### src/rtl/flame_pkg.sv
// Shared definitions for the flame alarm controller.
//   state_e   : per-channel alarm state encoding
//   cnt_width : bit width of a counter that runs 0..n-1 (never less than 1)
package flame_pkg;

    typedef enum logic [1:0] {
        ST_IDLE   = 2'd0,
        ST_ACTIVE = 2'd1,
        ST_HOLD   = 2'd2
    } state_e;

    function automatic int cnt_width(input int n);
        return (n <= 2) ? 1 : $clog2(n);
    endfunction

endpackage

### src/rtl/flame_debounce.sv
// One sensor channel: two-flop synchroniser followed by a debounce counter.
// Ports:
//   clk, rst : clock, asynchronous active-high reset
//   din      : raw active-low sensor output (asynchronous)
//   flame    : debounced flame indication (1 = flame present)
// The synchroniser and the accepted level reset to 1 (no flame), so leaving
// reset never produces a spurious alarm.
module flame_debounce
    import flame_pkg::*;
#(
    parameter int DB_CYCLES = 500000
) (
    input  logic clk,
    input  logic rst,
    input  logic din,
    output logic flame
);

    localparam int CNT_W = cnt_width(DB_CYCLES);
    localparam logic [CNT_W-1:0] CNT_MAX = CNT_W'(DB_CYCLES - 1);

    logic             sync1_q, sync1_d;
    logic             sync2_q, sync2_d;
    logic             level_q, level_d;
    logic [CNT_W-1:0] cnt_q, cnt_d;

    always_comb begin
        sync1_d = din;
        sync2_d = sync1_q;
        level_d = level_q;
        cnt_d   = '0;
        // The counter only runs while the synchronised input disagrees with
        // the accepted level; any agreeing sample restarts the count, so a
        // new level must be seen on DB_CYCLES consecutive edges.
        if (sync2_q != level_q) begin
            if (cnt_q == CNT_MAX) begin
                level_d = sync2_q;
            end else begin
                cnt_d = cnt_q + CNT_W'(1);
            end
        end
    end

    always_ff @(posedge clk or posedge rst) begin
        if (rst) begin
            sync1_q <= 1'b1;
            sync2_q <= 1'b1;
            level_q <= 1'b1;
            cnt_q   <= '0;
        end else begin
            sync1_q <= sync1_d;
            sync2_q <= sync2_d;
            level_q <= level_d;
            cnt_q   <= cnt_d;
        end
    end

    assign flame = ~level_q;

endmodule

### src/rtl/flame_alarm_ctrl.sv
// Multi-channel flame-sensor front end driving LEDs and a buzzer.
// Ports:
//   clk, rst  : clock, asynchronous active-high reset
//   do_in     : raw active-low sensor outputs, one per channel
//   mask      : 1 forces a channel to IDLE
//   ack       : one-cycle pulse, clears every HOLD channel
//   led       : per-channel indicator, steady in ACTIVE, blinking in HOLD
//   alarm     : any channel in ACTIVE or HOLD
//   alarm_ch  : lowest ACTIVE channel, else lowest HOLD channel, else 0
//   evt_cnt   : saturating count of cycles with at least one alarm onset
// All outputs are registered and change on the same edge as channel state.
module flame_alarm_ctrl
    import flame_pkg::*;
#(
    parameter int CH         = 4,
    parameter int DB_CYCLES  = 500000,
    parameter int BLINK_HALF = 12500000,
    parameter int LATCH      = 1
) (
    input  logic          clk,
    input  logic          rst,
    input  logic [CH-1:0] do_in,
    input  logic [CH-1:0] mask,
    input  logic          ack,
    output logic [CH-1:0] led,
    output logic          alarm,
    output logic [3:0]    alarm_ch,
    output logic [7:0]    evt_cnt
);

    localparam int BL_W = cnt_width(BLINK_HALF);
    localparam logic [BL_W-1:0] BLINK_MAX = BL_W'(BLINK_HALF - 1);

    logic [CH-1:0] flame;

    for (genvar g = 0; g < CH; g++) begin : g_ch
        flame_debounce #(
            .DB_CYCLES (DB_CYCLES)
        ) u_debounce (
            .clk   (clk),
            .rst   (rst),
            .din   (do_in[g]),
            .flame (flame[g])
        );
    end

    state_e          state_q [CH];
    state_e          state_d [CH];
    logic [BL_W-1:0] blink_cnt_q, blink_cnt_d;
    logic            phase_q, phase_d;
    logic [CH-1:0]   led_q, led_d;
    logic            alarm_q, alarm_d;
    logic [3:0]      alarm_ch_q, alarm_ch_d;
    logic [7:0]      evt_cnt_q, evt_cnt_d;
    logic            onset;
    logic            any_act, any_hold;
    logic [3:0]      act_idx, hold_idx;

    always_comb begin
        blink_cnt_d = blink_cnt_q + BL_W'(1);
        phase_d     = phase_q;
        if (blink_cnt_q == BLINK_MAX) begin
            blink_cnt_d = '0;
            phase_d     = ~phase_q;
        end

        onset    = 1'b0;
        led_d    = '0;
        any_act  = 1'b0;
        any_hold = 1'b0;
        act_idx  = 4'd0;
        hold_idx = 4'd0;

        for (int i = 0; i < CH; i++) begin
            state_d[i] = state_q[i];
            case (state_q[i])
                ST_IDLE:   if (flame[i]) state_d[i] = ST_ACTIVE;
                ST_ACTIVE: if (!flame[i]) state_d[i] = (LATCH != 0) ? ST_HOLD : ST_IDLE;
                // A re-ignition beats a simultaneous acknowledge.
                ST_HOLD: begin
                    if (flame[i])   state_d[i] = ST_ACTIVE;
                    else if (ack)   state_d[i] = ST_IDLE;
                end
                default:   state_d[i] = ST_IDLE;
            endcase
            if (mask[i]) state_d[i] = ST_IDLE;

            if (state_d[i] == ST_ACTIVE && state_q[i] != ST_ACTIVE) onset = 1'b1;
            led_d[i] = (state_d[i] == ST_ACTIVE) | ((state_d[i] == ST_HOLD) & phase_d);
        end

        // Scan downwards so the lowest-numbered channel is the one kept.
        for (int i = CH - 1; i >= 0; i--) begin
            if (state_d[i] == ST_ACTIVE) begin
                any_act = 1'b1;
                act_idx = 4'(i);
            end
            if (state_d[i] == ST_HOLD) begin
                any_hold = 1'b1;
                hold_idx = 4'(i);
            end
        end

        alarm_d    = any_act | any_hold;
        alarm_ch_d = any_act ? act_idx : (any_hold ? hold_idx : 4'd0);
        evt_cnt_d  = (onset && evt_cnt_q != 8'hFF) ? evt_cnt_q + 8'd1 : evt_cnt_q;
    end

    always_ff @(posedge clk or posedge rst) begin
        if (rst) begin
            for (int i = 0; i < CH; i++) state_q[i] <= ST_IDLE;
            blink_cnt_q <= '0;
            phase_q     <= 1'b0;
            led_q       <= '0;
            alarm_q     <= 1'b0;
            alarm_ch_q  <= 4'd0;
            evt_cnt_q   <= 8'd0;
        end else begin
            for (int i = 0; i < CH; i++) state_q[i] <= state_d[i];
            blink_cnt_q <= blink_cnt_d;
            phase_q     <= phase_d;
            led_q       <= led_d;
            alarm_q     <= alarm_d;
            alarm_ch_q  <= alarm_ch_d;
            evt_cnt_q   <= evt_cnt_d;
        end
    end

    assign led      = led_q;
    assign alarm    = alarm_q;
    assign alarm_ch = alarm_ch_q;
    assign evt_cnt  = evt_cnt_q;

endmodule
### config.mk
export PLATFORM = asap7
export DESIGN_NAME = flame_alarm_ctrl
export DESIGN_NICKNAME = d
export VERILOG_FILES = /design/src/rtl/flame_pkg.sv /design/src/rtl/flame_debounce.sv /design/src/rtl/flame_alarm_ctrl.sv
export SDC_FILE = /design/constraint.sdc
export NUM_CORES = 1
export LEC_CHECK = 0
export BUFFER_PORTS_ARGS = -buffer_cell BUFx2_ASAP7_75t_R
export CAP_MARGIN = 20
export CORE_UTILIZATION = 40
export CORNER = TC
export CTS_CLUSTER_SIZE = 12
export DETAILED_ROUTE_END_ITERATION = 16
export SKIP_CTS_REPAIR_TIMING = 1
export SLEW_MARGIN = 15
export SYNTH_ARGS = -nofsm -noshare
export SYNTH_HDL_FRONTEND = slang
export SYNTH_HIERARCHICAL = 1
export SYNTH_MINIMUM_KEEP_SIZE = 0
export SYNTH_SLANG_ARGS = --single-unit
export TNS_END_PERCENT = 1
### constraint.sdc
# times in ps, capacitances in fF
create_clock -name clk -period 345 [get_ports clk]
set_input_delay 0 -clock clk [delete_from_list [all_inputs] [get_ports clk]]
set_output_delay 0 -clock clk [all_outputs]
set_load 5 [all_outputs]
==> impl_metrics.py, run 1 <==
metrics = {
    "critical_path": {
        "crit_slowest_cell": "DFFASRHQNx1",
        "path_class": "reg2reg",
        "end_kind": "flop",
        "cpMostUsedCell": "OR4x1",
        "slowest_delay_ps": 77,
        "critPathArrivalTime_ps": 374,
        "path_buf_inv": 0,
        "path_cells": "OR5x1 > OR4x1 > OR4x1 > OAI21x1 > OA211x2",
        "worstPathMaxFanout": 9,
        "crit_required_ps": 407,
        "startpoint_type": "flop",
        "critical-path-top-delay-family": "simple AND/OR/NAND/NOR gates",
    },
    "synthesis": {
        "yosysWarnings": 36,
        "synth-simple-area-share": 0.2632,
        "synth.distinct_cells": 31,
        "synthAdderAreaFrac": 0,
        "synth.avg_cell_area_um2": 0.1604,
        "synth_comb_area_leader": "simple AND/OR/NAND/NOR gates",
        "synthTopCellsByArea": "DFFASRHQNx1 (54%), AND3x1 (5.5%), XOR2x2 (4.2%)",
        "synth_top_area_share": 0.5447,
        "synth-compound-area-share": 0.07779,
        "synth_largest_area_cell": "DFFASRHQNx1",
        "synth_xor_area_frac": 0.07348,
        "netlist_instances": 590,
        "syn_area_um2": 94.65,
        "ys_seq_elements": 136,
        "yosysSeqAreaShare": 0.5447,
    },
    "floorplanning": {
        "die-area_um2": 302.1,
        "start_util": 0.4082,
        "num_io_pins": 28,
        "coreArea_um2": 231.9,
        "row_count": 56,
        "die_y_um": 17.38,
        "die_w_um": 17.38,
    },
    "global_route": {
        "grt_pass1_wl_um": 2602,
        "grt_max_degree": 49,
        "overflow": 0,
        "track_usage": 0.06438,
        "grt_pass1_vias": 5537,
    },
    "drt": {
        "drc": 0,
        "drt_iter0_drc": 126,
        "drt_wl_total_um": 1515,
        "wl_per_cell_um": 1.634,
        "detail_route.vias_per_cell": 6.331,
        "ant_nets": 0,
        "vias": 5869,
        "drtPass1Iterations": 4,
    },
    "clocking": {
        "clk_pin_slew_ps": 15,
        "cts_buffers": 17,
        "cts_tree": "built",
        "clock-root-buffer": "BUFx4",
        "clock_latency_ps": 83,
        "htree_num_levels": 4,
        "numClockSinks": 136,
        "cts_max_path_buffers": 2,
    },
    "timing": {
        "hold_violations": 0,
        "relSlewSlack": 0.3659,
        "tightest_slew_ps": 202.9,
        "finClkSkew_ps": 5.292,
        "tns_ps": 0,
        "fmaxAchievable_mhz": 3212,
        "period_share": 0.9024,
        "setup-violations-final": 0,
        "rsz0062_at_grt": "no",
        "slew_viol_final": 0,
        "layout_min_cycle_time_ps": 311.3,
    },
    "power": {
        "vdd_drop_max_mv": 3.307,
        "pwr-share-comb": 0.153,
        "p_int_uw": 652.5,
        "p_leak_uw": 0.07716,
        "p_per_area_nw_per_um2": 8280,
        "seq_power_share": 0.356,
        "power.switching_uw": 286.2,
        "pwr-share-clk": 0.491,
        "p_sw_frac": 0.3048,
    },
    "placement": {
        "placed_cell_area_um2": 105.1,
        "io_buffers": 25,
        "place_congestion": 0.5483,
        "hpwl_um": 1081,
    },
    "hold_path": {
        "hold_path_class": "in2reg",
    },
    "finish": {
        "syn_to_final_growth_pct": 19.78,
        "drive_gt1_frac": 0.2724,
        "fin_nets": 813,
        "post-route-cell-area_um2": 113.4,
        "insertedDiodeCount": 0,
    },
    "flow_run": {
        "maxCapViolCount": 0,
    },
    "status": {
        "status": "finished, final reports clean",
    },
}
cells in the mapped netlist:
cell and count:
BUFx3 1, AND4x1 19, INVx1 62, NAND2x1 40
XNOR2x2 14, XNOR2x1 4, AND3x1 59, OR3x1 27
OR4x1 33, AO22x1 1, AO33x2 2, AOI211x1 3
AND5x1 2, DFFASRHQNx1 136, TIEHIx1 5, OAI21x1 29
XOR2x2 25, OR2x2 27, TIELOx1 1, AO21x1 11
AND2x4 8, BUFx2 11, AOI21x1 11, OR3x2 4
OR5x1 3, OA21x2 2, NAND3x1 1, OA211x2 5
NOR2x1 15, AND2x2 25, AND3x2 4
sequential cells by signal, indices dropped and copies added (netlist names), 2 cells and up:
register	count
state_q	8
blink_cnt_q	24
alarm_ch	2
g_ch.u_debounce/cnt_q	76
g_ch.u_debounce/sync2_q	4
evt_cnt	8
led	4
g_ch.u_debounce/level_q	4
g_ch.u_debounce/sync1_q	4
final timing paths:
path	startpoint	endpoint	slack, ps	cells past startpoint
worst max-delay path	blink_cnt_q[0]	blink_cnt_q[17]	34	5
worst min-delay path	mask[3]	state_q[1]	2	6
worst max register to register	blink_cnt_q[0]	blink_cnt_q[17]	34	5
worst min register to register	g_ch[0].u_debounce/sync1_q	g_ch[0].u_debounce/sync2_q	46	1
max in group asynchronous	rst	g_ch[2].u_debounce/cnt_q[16]	227	7
min in group asynchronous	rst	g_ch[0].u_debounce/sync1_q	14	6
tightest hold or removal path: stages:
cell	delay [ps]
BUFx2	13
BUFx2	16
BUFx2	18
OR2x2	17
AO21x1	16
INVx1	15
layer usage:
metal | track usage | wire [µm]
M3 | 0.1286 | 788
M5 | 0.02148 | 40
M7 | 0 | 0
M4 | 0.01700 | 78
M6 | 0 | 0
M2 | 0.1495 | 607
metrics by stage:
stage               std cells  power [µW]  setup slack (ps)    util  hold WS [ps]
CTS                       884       939.5             34.40  0.4754        -85.04
finish                    927       938.7             33.68  0.4889         1.537
global route              927       969.9             25.56  0.4889         1.261
global placement          852       475.4             44.01  0.4532         5.513
detailed placement        852       477.9             37.70  0.4532         5.499
floorplan                 722       448.6             40.33       -        -10.38
area by class of cell:
type                       instances  area, µm²
fill                            1177      118.5
sequential                       136      51.55
multi-input combinational        374      39.23
tie                              138      6.036
timing repair buffer              73      5.395
clock buffer                      27      4.768
tap                              112      3.266
inverter                          62      2.726
clock inverter                     5     0.3937
placed cells by master (no fill, tap or decap), types with 14 or more instances in the layout:
master / count
XNOR2x2: 14
OR4x1: 33
OR3x1: 27
TIEHIx1: 136
AND3x1: 59
AND4x1: 19
DFFASRHQNx1: 136
BUFx2: 72
OR2x2: 27
INVx1: 61
OAI21x1: 29
BUFx10: 18
NAND2x1: 40
XOR2x2: 25
AND2x2: 25
NOR2x1: 15
power by group through the flow:
| stage | clock network (µW) | registers (µW) | logic, µW |
|---|---|---|---|
| 2_1_floorplan | 0 | 339 | 110 |
| 3_3_place_gp | 0 | 340 | 135 |
| 3_5_place_dp | 0 | 341 | 137 |
| 4_1_cts | 468 | 335 | 137 |
| 5_1_grt | 483 | 336 | 151 |
| 6_report | 461 | 335 | 144 |
cells by family (layout without fill, tap and decap cells):
group / after synthesis / count (layout)
buffers and inverters: 74 / 167
other: 6 / 138
XOR/XNOR: 43 / 43
AO/OA/AOI/OAI: 64 / 64
AND/OR/NAND/NOR: 267 / 267
flip-flops: 136 / 136
No activity file was read; power rests on OpenSTA's default activity.
==> inputs of run 2 (changes only) <==
--- a/config.mk
+++ b/config.mk
@@ -5,12 +5,16 @@
 export SDC_FILE = /design/constraint.sdc
 export NUM_CORES = 1
 export LEC_CHECK = 0
+export ABC_CLOCK_PERIOD_IN_PS = 277
 export BUFFER_PORTS_ARGS = -buffer_cell BUFx2_ASAP7_75t_R
 export CAP_MARGIN = 20
+export CELL_PAD_IN_SITES_DETAIL_PLACEMENT = 1
+export CELL_PAD_IN_SITES_GLOBAL_PLACEMENT = 2
 export CORE_UTILIZATION = 40
 export CORNER = TC
 export CTS_CLUSTER_SIZE = 12
 export DETAILED_ROUTE_END_ITERATION = 16
+export PLACE_DENSITY_LB_ADDON = 0.1
 export SKIP_CTS_REPAIR_TIMING = 1
 export SLEW_MARGIN = 15
 export SYNTH_ARGS = -nofsm -noshare
==> constraint.sdc (replaced) <==
# times in ps, capacitances in fF
create_clock -name clk -period 277 [get_ports clk]
set_input_delay 0 -clock clk [delete_from_list [all_inputs] [get_ports clk]]
set_output_delay 0 -clock clk [all_outputs]
set_load 5 [all_outputs]
==> impl_metrics.py, run 2 (synthesis gave the netlist of run 1 again) <==
metrics = {
    "flow_run": {
        "maxCapViolCount": 0,
    },
    "global_route": {
        "overflow": 0,
        "grt_max_degree": 49,
        "grt_pass1_vias": 6170,
        "grt_pass1_wl_um": 2910,
        "track_usage": 0.07312,
    },
    "floorplanning": {
        "num_io_pins": 28,
        "row_count": 56,
        "die_y_um": 17.38,
        "die-area_um2": 302.1,
        "start_util": 0.4082,
        "die_w_um": 17.38,
        "coreArea_um2": 231.9,
    },
    "hold_path": {
        "hold_path_class": "in2reg",
        "whs_endpoint": "state_q[2]",
        "min-delay-start": "mask[2]",
        "holdPathStages": 5,
    },
    "critical_path": {
        "critPathArrivalTime_ps": 351,
        "worstPathMaxFanout": 5,
        "path_class": "reg2reg",
        "reg2reg_from": "blink_cnt_q[4]",
        "r2r_cells": 5,
        "crit_required_ps": 341,
        "regToRegSetupSlack_ps": -10,
        "r2r_end": "blink_cnt_q[20]",
        "end_kind": "flop",
        "startpoint_type": "flop",
    },
    "timing": {
        "tns_ps": -56.45,
        "rsz0062_at_grt": "yes",
        "period_share": 1.037,
        "holdWs_ps": 2.539,
        "setup-violations-final": 11,
        "slew_viol_final": 0,
        "tightest_slew_ps": 210.9,
        "layout_min_cycle_time_ps": 287.3,
        "finClkSkew_ps": 5.935,
        "hold_violations": 0,
        "relSlewSlack": 0.3409,
        "fmaxAchievable_mhz": 3481,
        "layout_setup_ws_ps": -10.26,
    },
    "power": {
        "vdd_drop_max_mv": 4.963,
        "total_power_uw": 1207,
        "p_leak_uw": 0.09425,
        "p_per_area_nw_per_um2": 9954,
    },
    "finish": {
        "drive_gt1_frac": 0.3448,
        "top_regs": "g_ch.u_debounce/cnt_q (76), blink_cnt_q (24)",
        "insertedDiodeCount": 0,
        "nFillCells": 1544,
        "fin_nets": 901,
        "final_cell_mix": "DFFASRHQNx1 (136), TIEHIx1 (136), BUFx3 (89)",
        "syn_to_final_growth_pct": 28.11,
        "postLayoutCoreUtil": 0.5230,
        "largest_register_ffs": 76,
        "regMostFlops": "g_ch.u_debounce/cnt_q",
    },
    "drt": {
        "drtPass1Iterations": 3,
        "vias": 6338,
        "ant_nets": 0,
        "drt_iter0_drc": 102,
        "detail_route.vias_per_cell": 6.250,
        "wl_per_cell_um": 1.777,
        "drc": 0,
        "drt_wl_total_um": 1802,
    },
    "clocking": {
        "cts_tree": "built",
        "htree_num_levels": 4,
        "cts_buffers": 17,
        "clock_latency_ps": 85,
        "numClockSinks": 136,
        "clk_pin_slew_ps": 15,
        "cts_max_path_buffers": 2,
        "clock-root-buffer": "BUFx4",
    },
    "placement": {
        "place_congestion": 0.5379,
        "io_buffers": 25,
        "hpwl_um": 1307,
    },
    "status": {
        "status": "finished with violations",
        "violations": "negative setup slack",
    },
}
==> run 2: cell count changes in the layout (fill, tap and decap cells not counted), sizes merged <==
| cell | change |
|---|---|
| BUF | +87 |
| INV | -1 |
| OR4 | +1 |
==> run 2: worst max-delay path by stage <==
stage / slack, ps / endpoint / start
global placement: -12 / blink_cnt_q[17] / blink_cnt_q[4]
global route: -15 / blink_cnt_q[20] / blink_cnt_q[4]
finish: -10 / blink_cnt_q[20] / blink_cnt_q[4]
detailed placement: -16 / blink_cnt_q[17] / blink_cnt_q[3]
floorplan: -28 / blink_cnt_q[17] / blink_cnt_q[0]
CTS: -19 / blink_cnt_q[17] / blink_cnt_q[3]
==> run 2: worst max-delay path, stage by stage (launching register included) <==
cell	delay [ps]
DFFASRHQNx1	61
OR5x1	57
OR4x2	57
OR3x1	38
XOR2x2	35
AND2x2	19
==> run 2: layer usage <==
metal / part of all wire / GRT usage / up-vias / wire length [µm]
M7: 0 / 0 / - / 0
M6: 0 / 0 / 0 / 0
M5: 0.016 / 0.01893 / 0 / 29
M4: 0.044 / 0.02231 / 36 / 79
M3: 0.54 / 0.1536 / 159 / 973
M2: 0.40 / 0.1621 / 3690 / 720
M1: - / - / 2453 / -
==> run 2: power by group <==
| part | total [µW] | internal, µW | leakage, µW | switching (µW) |
|---|---|---|---|---|
| clock network | 590 | 365 | 0.00756 | 226 |
| logic | 205 | 83.4 | 0.0662 | 122 |
| registers | 412 | 394 | 0.0205 | 17.5 |
| total | 1210 | 842 | 0.0942 | 365 |
==> run 2: stage by stage <==
stage                     std cells  instance area, µm²  setup slack [ps]
final                          1014               121.3            -10.26
after global placement          933               112.2            -11.67
after detailed placement        933               112.2            -15.63
after floorplan                 722               100.4            -27.67
after CTS                       964               117.5            -19.28
after global routing           1014               121.3            -14.94
==> run 2: cell type report <==
cell class,instances,area [µm²],area share
clock inverters,4,0.3353,0.002765
inverters,62,2.741,0.02260
tie cells,138,6.036,0.04978
flip-flops and latches,136,51.55,0.4252
well taps,112,3.266,0.02693
multi-input cells,375,39.37,0.3246
repair buffers,160,13.03,0.1075
clock buffers,27,4.928,0.04064
==> inputs of run 3 (changes only) <==
--- a/config.mk
+++ b/config.mk
@@ -14,6 +14,7 @@
 export CORNER = TC
 export CTS_CLUSTER_SIZE = 12
 export DETAILED_ROUTE_END_ITERATION = 16
+export HOLD_SLACK_MARGIN = 12.0
 export PLACE_DENSITY_LB_ADDON = 0.1
 export SKIP_CTS_REPAIR_TIMING = 1
 export SLEW_MARGIN = 15
==> impl_metrics.py, run 3 (synthesis gave the netlist of run 1 again) <==
metrics = {
    "clocking": {
        "numClockSinks": 136,
        "clock_latency_ps": 85,
        "cts_tree": "built",
        "clock-root-buffer": "BUFx4",
        "clk_pin_slew_ps": 15,
        "htree_num_levels": 4,
        "cts_max_path_buffers": 2,
        "cts_buffers": 17,
    },
    "finish": {
        "nFillCells": 1549,
        "drive_gt1_frac": 0.3513,
        "regMostFlops": "g_ch.u_debounce/cnt_q",
        "final_cell_mix": "DFFASRHQNx1 (136), TIEHIx1 (136), BUFx3 (89)",
        "post-route-cell-area_um2": 121.9,
        "fin_nets": 910,
        "insertedDiodeCount": 0,
        "ff_latch_area_um2": 51.55,
        "largest_register_ffs": 76,
        "stdcell_count": 1023,
        "syn_to_final_growth_pct": 28.81,
        "top_regs": "g_ch.u_debounce/cnt_q (76), blink_cnt_q (24)",
        "multi_input_area_um2": 39.37,
    },
    "status": {
        "violations": "negative setup slack",
        "status": "finished with violations",
    },
    "timing": {
        "layout_setup_ws_ps": -10.01,
        "period_share": 1.036,
        "slew_viol_final": 0,
        "fmaxAchievable_mhz": 3484,
        "hold_violations": 0,
        "tightest_slew_ps": 211.0,
        "finClkSkew_ps": 5.947,
        "setup-violations-final": 11,
        "rsz0062_at_grt": "yes",
        "tns_ps": -55.72,
        "layout_min_cycle_time_ps": 287.0,
        "relSlewSlack": 0.3405,
    },
    "power": {
        "p_leak_uw": 0.09513,
        "pwr-share-comb": 0.171,
        "p_per_area_nw_per_um2": 9911,
        "p_sw_frac": 0.3020,
        "vdd_drop_max_mv": 4.961,
        "power.switching_uw": 364.9,
        "p_int_uw": 843.3,
        "pwr-share-clk": 0.488,
        "seq_power_share": 0.341,
    },
    "placement": {
        "place_ws_ps": -15.63,
        "dp.cells": 933,
        "place_congestion": 0.5379,
        "placed_cell_area_um2": 112.2,
        "io_buffers": 25,
        "hpwl_um": 1307,
    },
    "critical_path": {
        "path_cells": "OR5x1 > OR4x2 > OR3x1 > XOR2x2 > AND2x2",
        "critical-path-top-delay-family": "simple AND/OR/NAND/NOR gates",
        "end_kind": "flop",
        "crit_slowest_cell": "DFFASRHQNx1",
        "slowest_delay_ps": 61,
        "worstPathMaxFanout": 5,
        "path_class": "reg2reg",
        "path_buf_inv": 0,
        "critPathArrivalTime_ps": 351,
        "crit_required_ps": 341,
        "startpoint_type": "flop",
    },
    "floorplanning": {
        "num_io_pins": 28,
        "row_count": 56,
        "coreArea_um2": 231.9,
        "die_y_um": 17.38,
        "die-area_um2": 302.1,
        "die_w_um": 17.38,
        "start_util": 0.4082,
    },
    "global_route": {
        "overflow": 0,
        "grt_pass1_vias": 6170,
        "grt_max_degree": 49,
        "grt_pass1_wl_um": 2910,
        "track_usage": 0.07312,
    },
    "drt": {
        "drtPass1Iterations": 3,
        "drt_iter0_drc": 94,
        "vias": 6369,
        "ant_nets": 0,
        "drc": 0,
        "wl_per_cell_um": 1.770,
        "detail_route.vias_per_cell": 6.226,
        "drt_wl_total_um": 1811,
    },
    "flow_run": {
        "maxCapViolCount": 0,
    },
    "hold_path": {
        "hold_path_class": "in2reg",
    },
}
==> run 3: final cells by class <==
| class | count | share of cell area |
|---|---|---|
| tap | 112 | 0.02679 |
| timing repair buffer | 169 | 0.1123 |
| multi-input combinational | 375 | 0.3229 |
| sequential | 136 | 0.4229 |
| clock inverter | 4 | 0.002751 |
| clock buffer | 27 | 0.04042 |
| inverter | 62 | 0.02248 |
| tie | 138 | 0.04951 |
==> run 3: worst reg2reg max path, stage delays in order, from the launching register on <==
cell and delay [ps]:
DFFASRHQNx1 61, OR5x1 57, OR4x2 57, OR3x1 38, XOR2x2 35, AND2x2 19
==> run 3: stage by stage <==
| step | total power [µW] | util | hold slack, ps |
|---|---|---|---|
| 2_1_floorplan | 558.7 | - | -10.38 |
| 6_report | 1208 | 0.5258 | 15.00 |
| 3_5_place_dp | 616.1 | 0.4840 | 5.503 |
| 5_1_grt | 1248 | 0.5258 | 13.74 |
| 3_3_place_gp | 612.5 | 0.4840 | 5.417 |
| 4_1_cts | 1208 | 0.5067 | -86.29 |
==> run 3: final timing paths <==
| path | slack [ps] | startpoint | depth (start not counted) | to |
|---|---|---|---|---|
| max | -10 | blink_cnt_q[4] | 5 | blink_cnt_q[20] |
| min | 15 | mask[3] | 7 | state_q[1] |
| max reg2reg | -10 | blink_cnt_q[4] | 5 | blink_cnt_q[20] |
| min reg2reg | 47 | g_ch[1].u_debounce/sync1_q | 1 | g_ch[1].u_debounce/sync2_q |
| max in group asynchronous | 151 | rst | 7 | g_ch[1].u_debounce/cnt_q[8] |
| min in group asynchronous | 27 | rst | 7 | g_ch[0].u_debounce/cnt_q[13] |
==> run 3: power by group through the flow <==
stage,combinational [µW],clock [µW],sequential (µW)
floorplan,137,0,422
global placement,193,0,419
detailed placement,196,0,420
CTS,196,599,412
global route,217,618,413
finish,206,590,412
==> run 3: layer usage <==
metal | share of wire | wire length (µm) | track usage
M4 | 0.046 | 83 | 0.02231
M6 | 0 | 0 | 0
M5 | 0.016 | 29 | 0.01893
M7 | 0 | 0 | 0
M2 | 0.40 | 725 | 0.1621
M3 | 0.54 | 972 | 0.1536
